File: src/rtl/clk_div_pkg.sv
// Shared constants, channel-select width helper and divide-value type for clk_div_multi.
package clk_div_pkg;

  localparam int unsigned DEF_CNT_W = 26;
  localparam int unsigned DEF_DIV   = 1;

  typedef logic [DEF_CNT_W-1:0] div_t;

  // Channel-select width: clog2 of the channel count, never narrower than one bit.
  function automatic int unsigned ch_w_f(input int unsigned n);
    return (n > 2) ? $clog2(n) : 1;
  endfunction

endpackage

File: src/rtl/clk_div_chan.sv
// One divider channel: counter, active/shadow divide values with a pending flag, clk_out and tick.
module clk_div_chan
  import clk_div_pkg::*;
#(
  parameter int unsigned CNT_W       = DEF_CNT_W,
  parameter int unsigned DEFAULT_DIV = DEF_DIV
) (
  input  logic             clk,
  input  logic             rst,
  input  logic             en,
  input  logic             restart,
  input  logic             load,
  input  logic [CNT_W-1:0] load_div,
  output logic             clk_out,
  output logic             tick,
  output logic             pending
);

  localparam logic [CNT_W-1:0] RST_DIV = CNT_W'(DEFAULT_DIV);

  logic [CNT_W-1:0] cnt_q, cnt_d;
  logic [CNT_W-1:0] active_q, active_d;
  logic [CNT_W-1:0] shadow_q, shadow_d;
  logic             pending_q, pending_d;
  logic             clk_out_q, clk_out_d;
  logic             tick_q, tick_d;

  always_comb begin
    // NOTE: every target gets a default first so no path leaves it unassigned (no latch).
    cnt_d     = cnt_q;
    active_d  = active_q;
    shadow_d  = shadow_q;
    pending_d = pending_q;
    clk_out_d = clk_out_q;
    tick_d    = 1'b0;
    if (restart || !en) begin
      // Idle or phase realignment: park the channel and take any queued divide value now.
      cnt_d     = '0;
      clk_out_d = 1'b0;
      if (pending_q) begin
        active_d  = shadow_q;
        pending_d = 1'b0;
      end
    end else if (cnt_q == active_q) begin
      cnt_d     = '0;
      clk_out_d = ~clk_out_q;
      tick_d    = 1'b1;
      if (pending_q) begin
        active_d  = shadow_q;
        pending_d = 1'b0;
      end
    end else begin
      cnt_d = cnt_q + CNT_W'(1);
    end
    // A load is only accepted while nothing is pending, so it never collides with an apply.
    if (load) begin
      shadow_d  = load_div;
      pending_d = 1'b1;
    end
  end

  // NOTE: state registers use non-blocking assignments so all flops update together at the edge.
  always_ff @(posedge clk) begin
    if (rst) begin
      cnt_q     <= '0;
      active_q  <= RST_DIV;
      shadow_q  <= RST_DIV;
      pending_q <= 1'b0;
      clk_out_q <= 1'b0;
      tick_q    <= 1'b0;
    end else begin
      cnt_q     <= cnt_d;
      active_q  <= active_d;
      shadow_q  <= shadow_d;
      pending_q <= pending_d;
      clk_out_q <= clk_out_d;
      tick_q    <= tick_d;
    end
  end

  assign clk_out = clk_out_q;
  assign tick    = tick_q;
  assign pending = pending_q;

endmodule

File: src/rtl/clk_div_multi.sv
// NUM_CH programmable clock dividers with a valid/ready config port.
// Optional macro CLKDIV_SYNC_EN adds sync_restart to phase-align all channels.
module clk_div_multi
  import clk_div_pkg::*;
#(
  parameter int unsigned NUM_CH      = 4,
  parameter int unsigned CNT_W       = DEF_CNT_W,
  parameter int unsigned DEFAULT_DIV = DEF_DIV
) (
  input  logic                        clk,
  input  logic                        rst,
  input  logic [NUM_CH-1:0]           ch_en,
`ifdef CLKDIV_SYNC_EN
  input  logic                        sync_restart,
`endif
  input  logic                        cfg_valid,
  output logic                        cfg_ready,
  input  logic [ch_w_f(NUM_CH)-1:0]   cfg_ch,
  input  logic [CNT_W-1:0]            cfg_div,
  output logic                        cfg_err,
  output logic [NUM_CH-1:0]           clk_out,
  output logic [NUM_CH-1:0]           tick
);

  localparam int unsigned CH_W = ch_w_f(NUM_CH);

  logic [NUM_CH-1:0] pending;
  logic [NUM_CH-1:0] load;
  logic              in_range;
  logic              sel_pending;
  logic              accept;
  logic              restart;
  logic              cfg_err_q, cfg_err_d;

`ifdef CLKDIV_SYNC_EN
  assign restart = sync_restart;
`else
  assign restart = 1'b0;
`endif

  // Decode cfg_ch by comparison so out-of-range codes never index past the channel array.
  always_comb begin
    in_range    = 1'b0;
    sel_pending = 1'b0;
    for (int i = 0; i < NUM_CH; i++) begin
      if (cfg_ch == CH_W'(i)) begin
        in_range    = 1'b1;
        sel_pending = pending[i];
      end
    end
    cfg_ready = in_range ? ~sel_pending : 1'b1;
    accept    = cfg_valid & cfg_ready;
    load      = '0;
    for (int i = 0; i < NUM_CH; i++) begin
      load[i] = accept & (cfg_ch == CH_W'(i));
    end
    cfg_err_d = accept & ~in_range;
  end

  always_ff @(posedge clk) begin
    if (rst) cfg_err_q <= 1'b0;
    else     cfg_err_q <= cfg_err_d;
  end

  assign cfg_err = cfg_err_q;

  for (genvar g = 0; g < NUM_CH; g++) begin : g_ch
    clk_div_chan #(
      .CNT_W       (CNT_W),
      .DEFAULT_DIV (DEFAULT_DIV)
    ) u_chan (
      .clk      (clk),
      .rst      (rst),
      .en       (ch_en[g]),
      .restart  (restart),
      .load     (load[g]),
      .load_div (cfg_div),
      .clk_out  (clk_out[g]),
      .tick     (tick[g]),
      .pending  (pending[g])
    );
  end

endmodule

File: config.mk
export PLATFORM = asap7
export DESIGN_NAME = clk_div_multi
export DESIGN_NICKNAME = d
export VERILOG_FILES = /design/src/rtl/clk_div_pkg.sv /design/src/rtl/clk_div_chan.sv /design/src/rtl/clk_div_multi.sv
export SDC_FILE = /design/constraint.sdc
export NUM_CORES = 1
export LEC_CHECK = 0
export ABC_AREA = 1
export ABC_CLOCK_PERIOD_IN_PS = 660
export BUFFER_PORTS_ARGS = -buffer_cell BUFx2_ASAP7_75t_R
export CORE_MARGIN = 3
export CORE_UTILIZATION = 40
export CORNER = BC
export CTS_CLUSTER_DIAMETER = 10
export CTS_CLUSTER_SIZE = 10
export DETAILED_ROUTE_END_ITERATION = 8
export PLACE_DENSITY = 0.65
export SYNTH_ARGS = -nofsm -noshare
export SYNTH_HDL_FRONTEND = slang
export SYNTH_SLANG_ARGS = --single-unit
export TNS_END_PERCENT = 20
File: constraint.sdc
# times in ps, capacitances in fF
create_clock -name clk -period 660 [get_ports clk]
set_input_delay 33 -clock clk [delete_from_list [all_inputs] [get_ports clk]]
set_output_delay 33 -clock clk [all_outputs]
set_load 1 [all_outputs]
==> results.ini, run 1 <==
[hold_path]
hold_class = in2reg

[detailed_routing]
final_antenna_net_count = 0
wire_per_inst_microns = 2.04
vias = 16400
drcViolationCount = 0
routed_wl_mm = 4.91
drt-initial-drc-count = 307
vias_per_cell = 6.82
drtPass1Iterations = 3

[placed_design]
place_congestion = 0.536
dpl.hpwl_mm = 3.48
dp_cells = 2308
io_buffers = 43

[setup_path]
crit_top_cell = NAND2x1
cp-start-kind = flop
crit_arrival_ps = 491
critPathMaxStageDelay_ps = 88
crit_type = reg2reg
crit_path_cell_trace = BUFx3, INVx4, AND2x2, OR4x1, INVx2, NAND2x2, NOR2x2, INVx1, NAND2x1, NAND2x1
crit_fanout = 42
required_ps = 717
crit_path_end_kind = flop
crit_path_top_delay_cell = NOR2x2

[grt]
use_m3 = 0.117
grt.overflow.total = 0
busiest_layer = M2
grt_pass1_wl_mm = 7.77
grt_use_m2 = 0.131
grt.total_usage = 0.0565
grt_max_degree = 82
grt_use_m4 = 0.0120
grt_pass1_vias = 15200

[layout]
area_growth_pct = 6.88
nNetsFinal = 2195
final_cell_mix = DFFHQNx1, INVx1, NAND2x1
drive_above_1_share = 0.190
final_common_cell = DFFHQNx1
final_cells = 2404
num_antenna_cells = 0

[synth]
synth-compound-area-share = 0.198
synth_comb_area_leader = simple AND/OR/NAND/NOR gates
yosys_warnings = 1
synthesis.instances = 2129
syn-num-nets = 2164
synth_area_leader_cell = DFFHQNx1
synth-xor-area-share = 0.114
synth_area_leaders = DFFHQNx1, OAI21x1, AOI21x1, NAND2x1, NAND3x1
postSynth.asyncResetShare = 0
synth_area_sq_um = 276
ys_seq_area_frac = 0.343
ys_ff_latch = 324
synthSimpleGateAreaFrac = 0.256
syn_avg_cell_area_sq_um = 0.129
synthAdderAreaFrac = 0
yosysTopAreaCellShare = 0.343
synth_ff_type = DFFHQNx1
ys_types = 34

[sta]
worst_slew_pin_slew_ps = 262
min_period_over_period = 0.658
rsz0062_at_grt = no
period_minus_slack_ps = 434
fmax_mhz = 2300
max_slew_margin = 0.181
clock_skew_ps = 7.48
setup-violations-final = 0
final_hold_viol_count = 0
slew_violations = 0
setup_tns_ps = 0

[power]
leakage_nw = 185
seq_power_share = 0.432
ir_drop_uv = 2760
p_comb_frac = 0.100
p_int_mw = 1.33
sw_frac_of_total = 0.254
pwr-share-clk = 0.468
p_per_area_nw_per_um2 = 6050
p_switching_uw = 452

[clock_tree]
path_clk_slew_ps = 10
cts_resized = 0
cts_tree = done
clock_latency_ps = 72
root_buffer = BUFx8
cts_sinks = 324
clk_path_buf_depth = 3
cts_buffers = 38
htreeDepth = 2

[floorplan]
coreArea_sq_um = 679
row_count = 96
dieArea_sq_um = 1040
ios = 45
die_width_microns = 32.2
die_h_microns = 32.2
initial_core_util = 0.406

[outcome]
outcome = complete, no violations

[job]
max_cap_violations = 0

routing by layer:
metal,vias to the layer above,routed length (microns)
M7,-,0
M6,0,0
M5,0,148
M4,99,262
M3,444,2450
M2,9096,2050
M1,6750,-
final timing paths:
kind                                  startpoint  depth (start not counted)  slack (ps)                                       end
max          g_ch[0].u_chan.pending$_SDFFE_PP0P_                         10         226   g_ch[2].u_chan.shadow_q[0]$_SDFFE_PP1P_
min                                  cfg_div[13]                          4           4  g_ch[1].u_chan.shadow_q[13]$_SDFFE_PP0P_
max reg2reg  g_ch[0].u_chan.pending$_SDFFE_PP0P_                         10         226   g_ch[2].u_chan.shadow_q[0]$_SDFFE_PP1P_
min reg2reg  g_ch[0].u_chan.clk_out$_SDFFE_PP0P_                          2          41       g_ch[0].u_chan.clk_out$_SDFFE_PP0P_
through the flow:
stage	hold slack, ps	util	instance area [sq um]	power (mW)	setup WS, ps
after floorplan	33.0	-	276	0.937	426
after global placement	40.3	0.408	277	0.952	236
after detailed placement	40.5	0.410	278	0.959	235
after CTS	0.0161	0.434	295	1.79	236
after global routing	0.200	0.434	295	1.82	217
final	3.89	0.434	295	1.78	226
sequential cells by signal, indices dropped and copies added, names as in the netlist:
signal	cells
g_ch.u_chan.pending	4
g_ch.u_chan.tick	4
g_ch.u_chan.clk_out	4
g_ch.u_chan.shadow_q	104
g_ch.u_chan.active_q	104
g_ch.u_chan.cnt_q	104
cells by family after synthesis:
group           after synthesis
xor+xnor                    196
compound gates              472
buf+inv                     443
simple gates                693
flops                       324
other cells                   1
synth_stat cells, drive strengths merged, types with 6 or more instances:
master,count
AND3,86
NAND2,254
INV,319
OR4,19
OAI21,230
AOI21,214
NOR2,160
BUF,124
DFFHQN,324
AND2,34
XOR2,88
NAND3,123
XNOR2,108
AND4,6
AO21,18
OA21,6
critical path, delay by kind of cell, from the launching register on:
family | cells | cell delay, ps
and+or+nand+nor | 6 | 226
buffers and inverters | 4 | 128
DFF | 1 | 34
repair_timing:
item / CTS / global route
setup buffers: 0 / 0
endpoints found under the hold margin: 130 / 0
hold buffers: 53 / 0
power by group through the flow:
stage / clock (mW) / sequential (mW) / combinational (mW)
finish: 0.835 / 0.770 / 0.178
global route: 0.869 / 0.769 / 0.185
CTS: 0.844 / 0.770 / 0.178
detailed placement: 0 / 0.788 / 0.171
global placement: 0 / 0.788 / 0.164
floorplan: 0 / 0.787 / 0.149
layout make-up:
cell class	instances	area, sq um
clock inverters	3	0.671
inverters	319	14.1
repair buffers	115	9.52
well taps	241	7.03
tie cells	1	0.0437
clock buffers	40	12.0
flip-flops and latches	324	94.5
fillers	3264	384
multi-input cells	1361	157
(Power assumes the default switching activity.)
==> inputs of run 2 (changes only) <==
--- a/config.mk
+++ b/config.mk
@@ -5,8 +5,8 @@
 export SDC_FILE = /design/constraint.sdc
 export NUM_CORES = 1
 export LEC_CHECK = 0
-export ABC_AREA = 1
-export ABC_CLOCK_PERIOD_IN_PS = 660
+export ABC_AREA = 0
+export ABC_CLOCK_PERIOD_IN_PS = 355
 export BUFFER_PORTS_ARGS = -buffer_cell BUFx2_ASAP7_75t_R
 export CORE_MARGIN = 3
 export CORE_UTILIZATION = 40
@@ -14,7 +14,7 @@
 export CTS_CLUSTER_DIAMETER = 10
 export CTS_CLUSTER_SIZE = 10
 export DETAILED_ROUTE_END_ITERATION = 8
-export PLACE_DENSITY = 0.65
+export PLACE_DENSITY = 0.68
 export SYNTH_ARGS = -nofsm -noshare
 export SYNTH_HDL_FRONTEND = slang
 export SYNTH_SLANG_ARGS = --single-unit
==> constraint.sdc (replaced) <==
# times in ps, capacitances in fF
create_clock -name clk -period 355 [get_ports clk]
set_input_delay 17.75 -clock clk [delete_from_list [all_inputs] [get_ports clk]]
set_output_delay 17.75 -clock clk [all_outputs]
set_load 1 [all_outputs]
==> run 2 against run 1 <==
  * Cell count fell by 27%
  * Routed wire length fell by 11%
  * Register-to-register slack worse by 170 ps
  * Non-clock buffer count increased by 20
  * Critical endpoint is now g_ch[2].u_chan.cnt_q[15]$_SDFF_PP0_
==> results.ini, run 2 <==
[clock_tree]
cts_sinks = 324  ; unchanged
clk_path_buf_depth = 3  ; unchanged
htreeDepth = 2  ; unchanged
cts_tree = done
root_buffer = BUFx8
clock_latency_ps = 69  ; -3 ps
path_clk_slew_ps = 8  ; about the same
cts_buffers = 38  ; unchanged

[detailed_routing]
vias_per_cell = 7.91  ; +16%
final_antenna_net_count = 0  ; unchanged
drcViolationCount = 0  ; unchanged
vias = 13900  ; -15%
routed_wl_mm = 4.37  ; -11%
wire_per_inst_microns = 2.50  ; +22%
drt-initial-drc-count = 459  ; +50%
drtPass1Iterations = 4  ; +1

[hold_path]
min_from = cfg_div[15]
hold_class = in2reg
whs_path_depth = 4  ; unchanged
min_to = g_ch[3].u_chan.shadow_q[15]$_SDFFE_PP0P_

[synth]
syn-num-nets = 1552  ; -28%
synth_most_common_cell = DFFHQNx1
ys_seq_area_frac = 0.435  ; +0.0918
yosys_warnings = 1  ; unchanged
synthesis.instances = 1517  ; -29%
synth_area_leaders = DFFHQNx1, OA211x2, AOI211x1, NAND2x1, XOR2x2
synth_ff_type = DFFHQNx1
yosys-top-cells-count = DFFHQNx1, INVx1, OA211x2
postSynth.asyncResetShare = 0  ; unchanged
synth_area_sq_um = 217  ; -21%
yosysTopAreaCellShare = 0.435  ; +0.0918
ys_ff_latch = 324  ; unchanged
ys_types = 34  ; unchanged
synth_area_leader_cell = DFFHQNx1
syn_avg_cell_area_sq_um = 0.143  ; +11%

[setup_path]
crit_top_cell = OR5x1
r2r-end = g_ch[2].u_chan.cnt_q[15]$_SDFF_PP0_
crit_family = simple AND/OR/NAND/NOR gates
crit_fanout = 8  ; -81%
cp-start-kind = flop
critPathMaxStageDelay_ps = 54  ; -34 ps
r2r_cells = 7  ; -3
crit_path_top_delay_cell = OR5x1
crit_type = reg2reg
r2r-start = g_ch[2].u_chan.cnt_q[2]$_SDFF_PP0_
critPathLaunch = g_ch[2].u_chan.cnt_q[2]$_SDFF_PP0_
r2r_slack_ps = 53  ; -172 ps
crit_arrival_ps = 359  ; -132 ps
crit_path_end_kind = flop
critical_path_buf_inv_count = 1  ; -3
required_ps = 412  ; -304 ps
crit_path_cell_trace = OR5x1, OR5x1, OR5x1, BUFx3, OR3x1, XOR2x2, AND2x2

[sta]
clock_skew_ps = 5.99  ; -1.49 ps
whs_ps = 4.20  ; +0.309 ps
max_slew_margin = 0.418  ; +0.237
rsz0062_at_grt = no
fmax_mhz = 3320  ; +44%
slew_violations = 0  ; unchanged
period_minus_slack_ps = 302  ; -133 ps
worst_slew_pin_slew_ps = 186  ; -75.8 ps
setup_tns_ps = 0  ; unchanged
final_hold_viol_count = 0  ; unchanged
min_period_over_period = 0.849  ; +0.191
setup-violations-final = 0  ; unchanged

[grt]
grt_max_degree = 54  ; -34%
grt.total_usage = 0.0597  ; +0.00320
grt_pass1_vias = 12400  ; -18%
grt.overflow.total = 0  ; unchanged
grt_pass1_wl_mm = 6.74  ; -13%

[placed_design]
io_buffers = 43  ; unchanged
dpl.hpwl_mm = 2.86  ; -18%
dp_cells = 1643  ; -29%
place_congestion = 0.575  ; +7.5%

[floorplan]
die_width_microns = 29.3  ; -9.1%
row_count = 85  ; -11%
initial_core_util = 0.407  ; +0.00106
ios = 45  ; unchanged
die_h_microns = 29.3  ; -9.1%
coreArea_sq_um = 534  ; -21%
dieArea_sq_um = 859  ; -17%

[layout]
nNetsFinal = 1614  ; -26%
reg_top3 = g_ch.u_chan.active_q: 104 flops, g_ch.u_chan.cnt_q: 104 flops, g_ch.u_chan.shadow_q: 104 flops
area_growth_pct = 8.97
final_common_cell = DFFHQNx1
final_cells = 1751  ; -27%
drive_above_1_share = 0.385  ; +0.194
final_cell_mix = DFFHQNx1, INVx1, OA211x2
num_antenna_cells = 0  ; unchanged

[power]
p_per_area_nw_per_um2 = 14000  ; +130%
sw_frac_of_total = 0.224  ; -0.0292
p_switching_uw = 743  ; +64%
p_int_mw = 2.57  ; +93%
p_comb_frac = 0.087  ; -0.013
seq_power_share = 0.446  ; +0.014
ir_drop_uv = 4370  ; +58%
total_power_mw = 3.31  ; +86%
pwr-share-clk = 0.467  ; about the same
leakage_nw = 151  ; -18%

[job]
max_cap_violations = 0  ; unchanged

[outcome]
outcome = complete, no violations

## run 2: worst max path at each step
stage	endpoint	slack, ps	cells after the start
6_report	g_ch[2].u_chan.cnt_q[15]$_SDFF_PP0_	53	7
5_1_grt	g_ch[2].u_chan.cnt_q[15]$_SDFF_PP0_	47	7
4_1_cts	g_ch[2].u_chan.cnt_q[15]$_SDFF_PP0_	54	7
3_5_place_dp	g_ch[2].u_chan.cnt_q[15]$_SDFF_PP0_	52	7
3_3_place_gp	g_ch[2].u_chan.cnt_q[15]$_SDFF_PP0_	54	7
2_1_floorplan	g_ch[2].u_chan.cnt_q[20]$_SDFF_PP0_	85	6
## run 2: power by group through the flow
| stage | sequential (mW) | clock, mW | combinational (mW) |
|---|---|---|---|
| after floorplan | 1.50 | 0 | 0.234 |
| after global placement | 1.51 | 0 | 0.267 |
| after detailed placement | 1.51 | 0 | 0.269 |
| after CTS | 1.48 | 1.56 | 0.287 |
| after global routing | 1.48 | 1.60 | 0.300 |
| final | 1.48 | 1.55 | 0.287 |
## run 2: worst reg2reg max path, delay by kind of cell, from the launching register on
family,cells,stage delay (ps)
buffers and inverters,1,26
xor gates and xnor gates,1,27
and+or+nand+nor,5,190
DFF,1,48
## run 2: cells by family (layout without fill, tap and decap cells)
kind of cell | count (synthesis) | after routing | synth area share
XOR/XNOR | 100 | 100 | 0.0738
buffers and inverters | 286 | 350 | 0.0731
AND/OR/NAND/NOR | 433 | 433 | 0.179
other | 1 | 1 | 0.000201
flip-flops | 324 | 324 | 0.435
AO/OA/AOI/OAI | 373 | 373 | 0.239
## run 2: what timing repair did
item	4_1_cts	5_1_grt
setup buffers	0	0
resized for setup	0	0
hold endpoints to repair	116	0
hold buffers	66	0
## run 2: final cells by class
cell class	instances	area, sq um
tie	1	0.0437
sequential	324	94.5
inverter	173	7.58
clock buffer	41	12.4
timing repair buffer	135	10.3
tap	170	4.96
multi-input combinational	906	107
clock inverter	1	0.102
fill	2410	297
## run 2: metrics by stage
step / cell area, sq um / setup WS, ps / utilization
floorplan: 217 / 85.5 / -
global placement: 220 / 53.5 / 0.411
detailed placement: 220 / 51.7 / 0.411
CTS: 237 / 54.4 / 0.444
global route: 237 / 46.9 / 0.444
finish: 237 / 53.4 / 0.444
## run 2: per-layer routing
layer  up-vias  GRT usage  routed length, microns  share of wire
M5           4     0.0155                     137          0.031
M4         113     0.0175                     512           0.12
M6           0          0                       4        0.00092
M1        5369          -                       -              -
M3         779      0.107                    1940           0.44
M7           -          0                       0              0
M2        7592      0.151                    1770           0.41
==> inputs of run 3 (changes only) <==
--- a/config.mk
+++ b/config.mk
@@ -5,8 +5,8 @@
 export SDC_FILE = /design/constraint.sdc
 export NUM_CORES = 1
 export LEC_CHECK = 0
-export ABC_AREA = 0
-export ABC_CLOCK_PERIOD_IN_PS = 355
+export ABC_AREA = 1
+export ABC_CLOCK_PERIOD_IN_PS = 260
 export BUFFER_PORTS_ARGS = -buffer_cell BUFx2_ASAP7_75t_R
 export CORE_MARGIN = 3
 export CORE_UTILIZATION = 40
@@ -14,7 +14,7 @@
 export CTS_CLUSTER_DIAMETER = 10
 export CTS_CLUSTER_SIZE = 10
 export DETAILED_ROUTE_END_ITERATION = 8
-export PLACE_DENSITY = 0.68
+export PLACE_DENSITY = 0.67
 export SYNTH_ARGS = -nofsm -noshare
 export SYNTH_HDL_FRONTEND = slang
 export SYNTH_SLANG_ARGS = --single-unit
==> constraint.sdc (replaced) <==
# times in ps, capacitances in fF
create_clock -name clk -period 260 [get_ports clk]
set_input_delay 13 -clock clk [delete_from_list [all_inputs] [get_ports clk]]
set_output_delay 13 -clock clk [all_outputs]
set_load 1 [all_outputs]
==> run 3 against run 2 <==
  * Clock skew rose by 0.65 ps
  * Critical path type unchanged
  * Routed wire length rose by 17%
  * Highest routed layer is now M5
  * Via count grew 23%
==> results.ini, run 3 (same netlist as run 1, synthesis figures left out) <==
[setup_path]
cp-start-kind = flop
crit_path_end_kind = flop
required_ps = 317  ; -95 ps
crit_arrival_ps = 303  ; -56 ps
crit_type = reg2reg
crit_fanout = 9  ; +1

[layout]
ff_latch_area_sq_um = 94.5  ; unchanged
fillers = 3332  ; +38%
final_cell_mix = DFFHQNx1, INVx1, NAND2x1
nNetsFinal = 2335  ; +45%
final_util = 0.451  ; +0.00743
stdcell_area_sq_um = 306  ; +29%
num_antenna_cells = 0  ; unchanged
reg_top3 = g_ch.u_chan.active_q: 104 flops, g_ch.u_chan.cnt_q: 104 flops, g_ch.u_chan.shadow_q: 104 flops
drive_above_1_share = 0.240  ; -0.145
final_common_cell = DFFHQNx1
multi_input_area_sq_um = 157  ; +46%
area_growth_pct = 11.1

[detailed_routing]
vias = 17000  ; +23%
routed_wl_mm = 5.09  ; +17%
drtPass1Iterations = 3  ; -1
drt-initial-drc-count = 276  ; -40%
drcViolationCount = 0  ; unchanged
vias_per_cell = 6.68  ; -16%
wire_per_inst_microns = 2.00  ; -20%
final_antenna_net_count = 0  ; unchanged

[sta]
setup_tns_ps = 0  ; unchanged
fmax_mhz = 4080  ; +23%
period_minus_slack_ps = 245  ; -56.4 ps
clock_skew_ps = 6.64  ; +0.652 ps
rsz0062_at_grt = no
slew_violations = 0  ; unchanged
min_period_over_period = 0.943  ; +0.0933
final_hold_viol_count = 0  ; unchanged
max_slew_margin = 0.532  ; +0.114
worst_slew_pin_slew_ps = 150  ; -36.6 ps
setup-violations-final = 0  ; unchanged

[floorplan]
row_count = 96  ; +13%
coreArea_sq_um = 679  ; +27%
die_width_microns = 32.2  ; +10%
dieArea_sq_um = 1040  ; +21%
initial_core_util = 0.406  ; -0.00106
die_h_microns = 32.2  ; +10%
ios = 45  ; unchanged

[clock_tree]
htreeDepth = 2  ; unchanged
cts_tree = done
postCtsHoldBufs = 136  ; +110%
cts_resized = 0  ; unchanged
clock_latency_ps = 71  ; +3 ps
cts_buffers = 38  ; unchanged
clk_path_buf_depth = 3  ; unchanged
cts_sinks = 324  ; unchanged
path_clk_slew_ps = 9  ; about the same
cts_setup_buffers = 0  ; unchanged
root_buffer = BUFx8

[grt]
grt.total_usage = 0.0587  ; -0.000919
grt_pass1_wl_mm = 8.10  ; +20%
grt_pass1_vias = 16200  ; +30%
grt.overflow.total = 0  ; unchanged
grt_max_degree = 64  ; +19%

[job]
max_cap_violations = 0  ; unchanged

[placed_design]
dpl.hpwl_mm = 3.64  ; +27%
place_congestion = 0.546  ; -5.1%
io_buffers = 43  ; unchanged
placed_area_sq_um = 283  ; +29%

[power]
ir_drop_uv = 5690  ; +30%
leakage_nw = 198  ; +31%
p_per_area_nw_per_um2 = 15100  ; +8.0%

[hold_path]
hold_class = in2reg

[outcome]
outcome = complete, no violations

## run 3: cell count changes in the layout (fill, tap and decap cells not counted), moves of 44 or more
cell / previous run / this run
OAI21x1: 20 / 230
OR3x1: 46 / 2
XNOR2x2: 37 / 108
BUFx2: 109 / 179
OA211x2: 158 / 0
NAND3x1: 1 / 123
AOI21x1: 5 / 214
NOR2x1: 4 / 154
INVx1: 172 / 314
OR2x2: 85 / 5
NAND2x1: 122 / 252
AOI211x1: 74 / 3
## run 3: path summary, 6_finish.rpt
path	from	end	slack [ps]	cells after the start
max reg2reg	g_ch[0].u_chan.pending$_SDFFE_PP0P_	g_ch[2].u_chan.shadow_q[4]$_SDFFE_PP0P_	15	11
min	ch_en[0]	g_ch[0].u_chan.active_q[8]$_SDFFE_PP0P_	5	6
min reg2reg	g_ch[0].u_chan.clk_out$_SDFFE_PP0P_	g_ch[0].u_chan.clk_out$_SDFFE_PP0P_	41	2
max	g_ch[0].u_chan.pending$_SDFFE_PP0P_	g_ch[2].u_chan.shadow_q[4]$_SDFFE_PP0P_	15	11
## run 3: critical path, stage by stage, from the launching register on
cell      delay [ps]
DFFHQNx1          46
INVx4              7
AND2x2            14
OR4x1             29
INVx2             11
NAND2x2           20
NOR2x2            29
BUFx3             27
NAND2x1            8
BUFx2             15
AOI21x1            8
BUFx2             17
## run 3: metrics by stage
| stage | std cells | setup WS (ps) | power [mW] | hold WS, ps |
|---|---|---|---|---|
| after floorplan | 2129 | 25.7 | 2.38 | 13.0 |
| after global placement | 2365 | 21.1 | 2.44 | 31.5 |
| after detailed placement | 2365 | 19.7 | 2.44 | 31.8 |
| after CTS | 2544 | 15.9 | 4.65 | 0.00458 |
| after global routing | 2544 | 7.79 | 4.73 | 2.79 |
| final | 2544 | 14.9 | 4.62 | 5.40 |
## run 3: final cells by class
cell class / count / area share
clock buffer: 43 / 0.0422
tap: 241 / 0.0230
inverter: 319 / 0.0461
tie: 1 / 0.000143
multi-input combinational: 1361 / 0.512
timing repair buffer: 255 / 0.0680
sequential: 324 / 0.309
## run 3: where the power goes
| part | internal (mW) | leakage, nW | switching (mW) |
|---|---|---|---|
| logic | 0.148 | 132 | 0.337 |
| clock network | 1.40 | 13.0 | 0.787 |
| registers | 1.94 | 53.1 | 0.0159 |
## run 3: per-layer routing
| layer | global-route usage | wire length (microns) | up-vias |
|---|---|---|---|
| M1 | - | - | 7030 |
| M2 | 0.133 | 2050 | 9324 |
| M3 | 0.124 | 2580 | 523 |
| M4 | 0.0102 | 288 | 109 |
| M5 | 0.0162 | 171 | 0 |
| M6 | 0 | 0 | 0 |
| M7 | 0 | 0 | - |
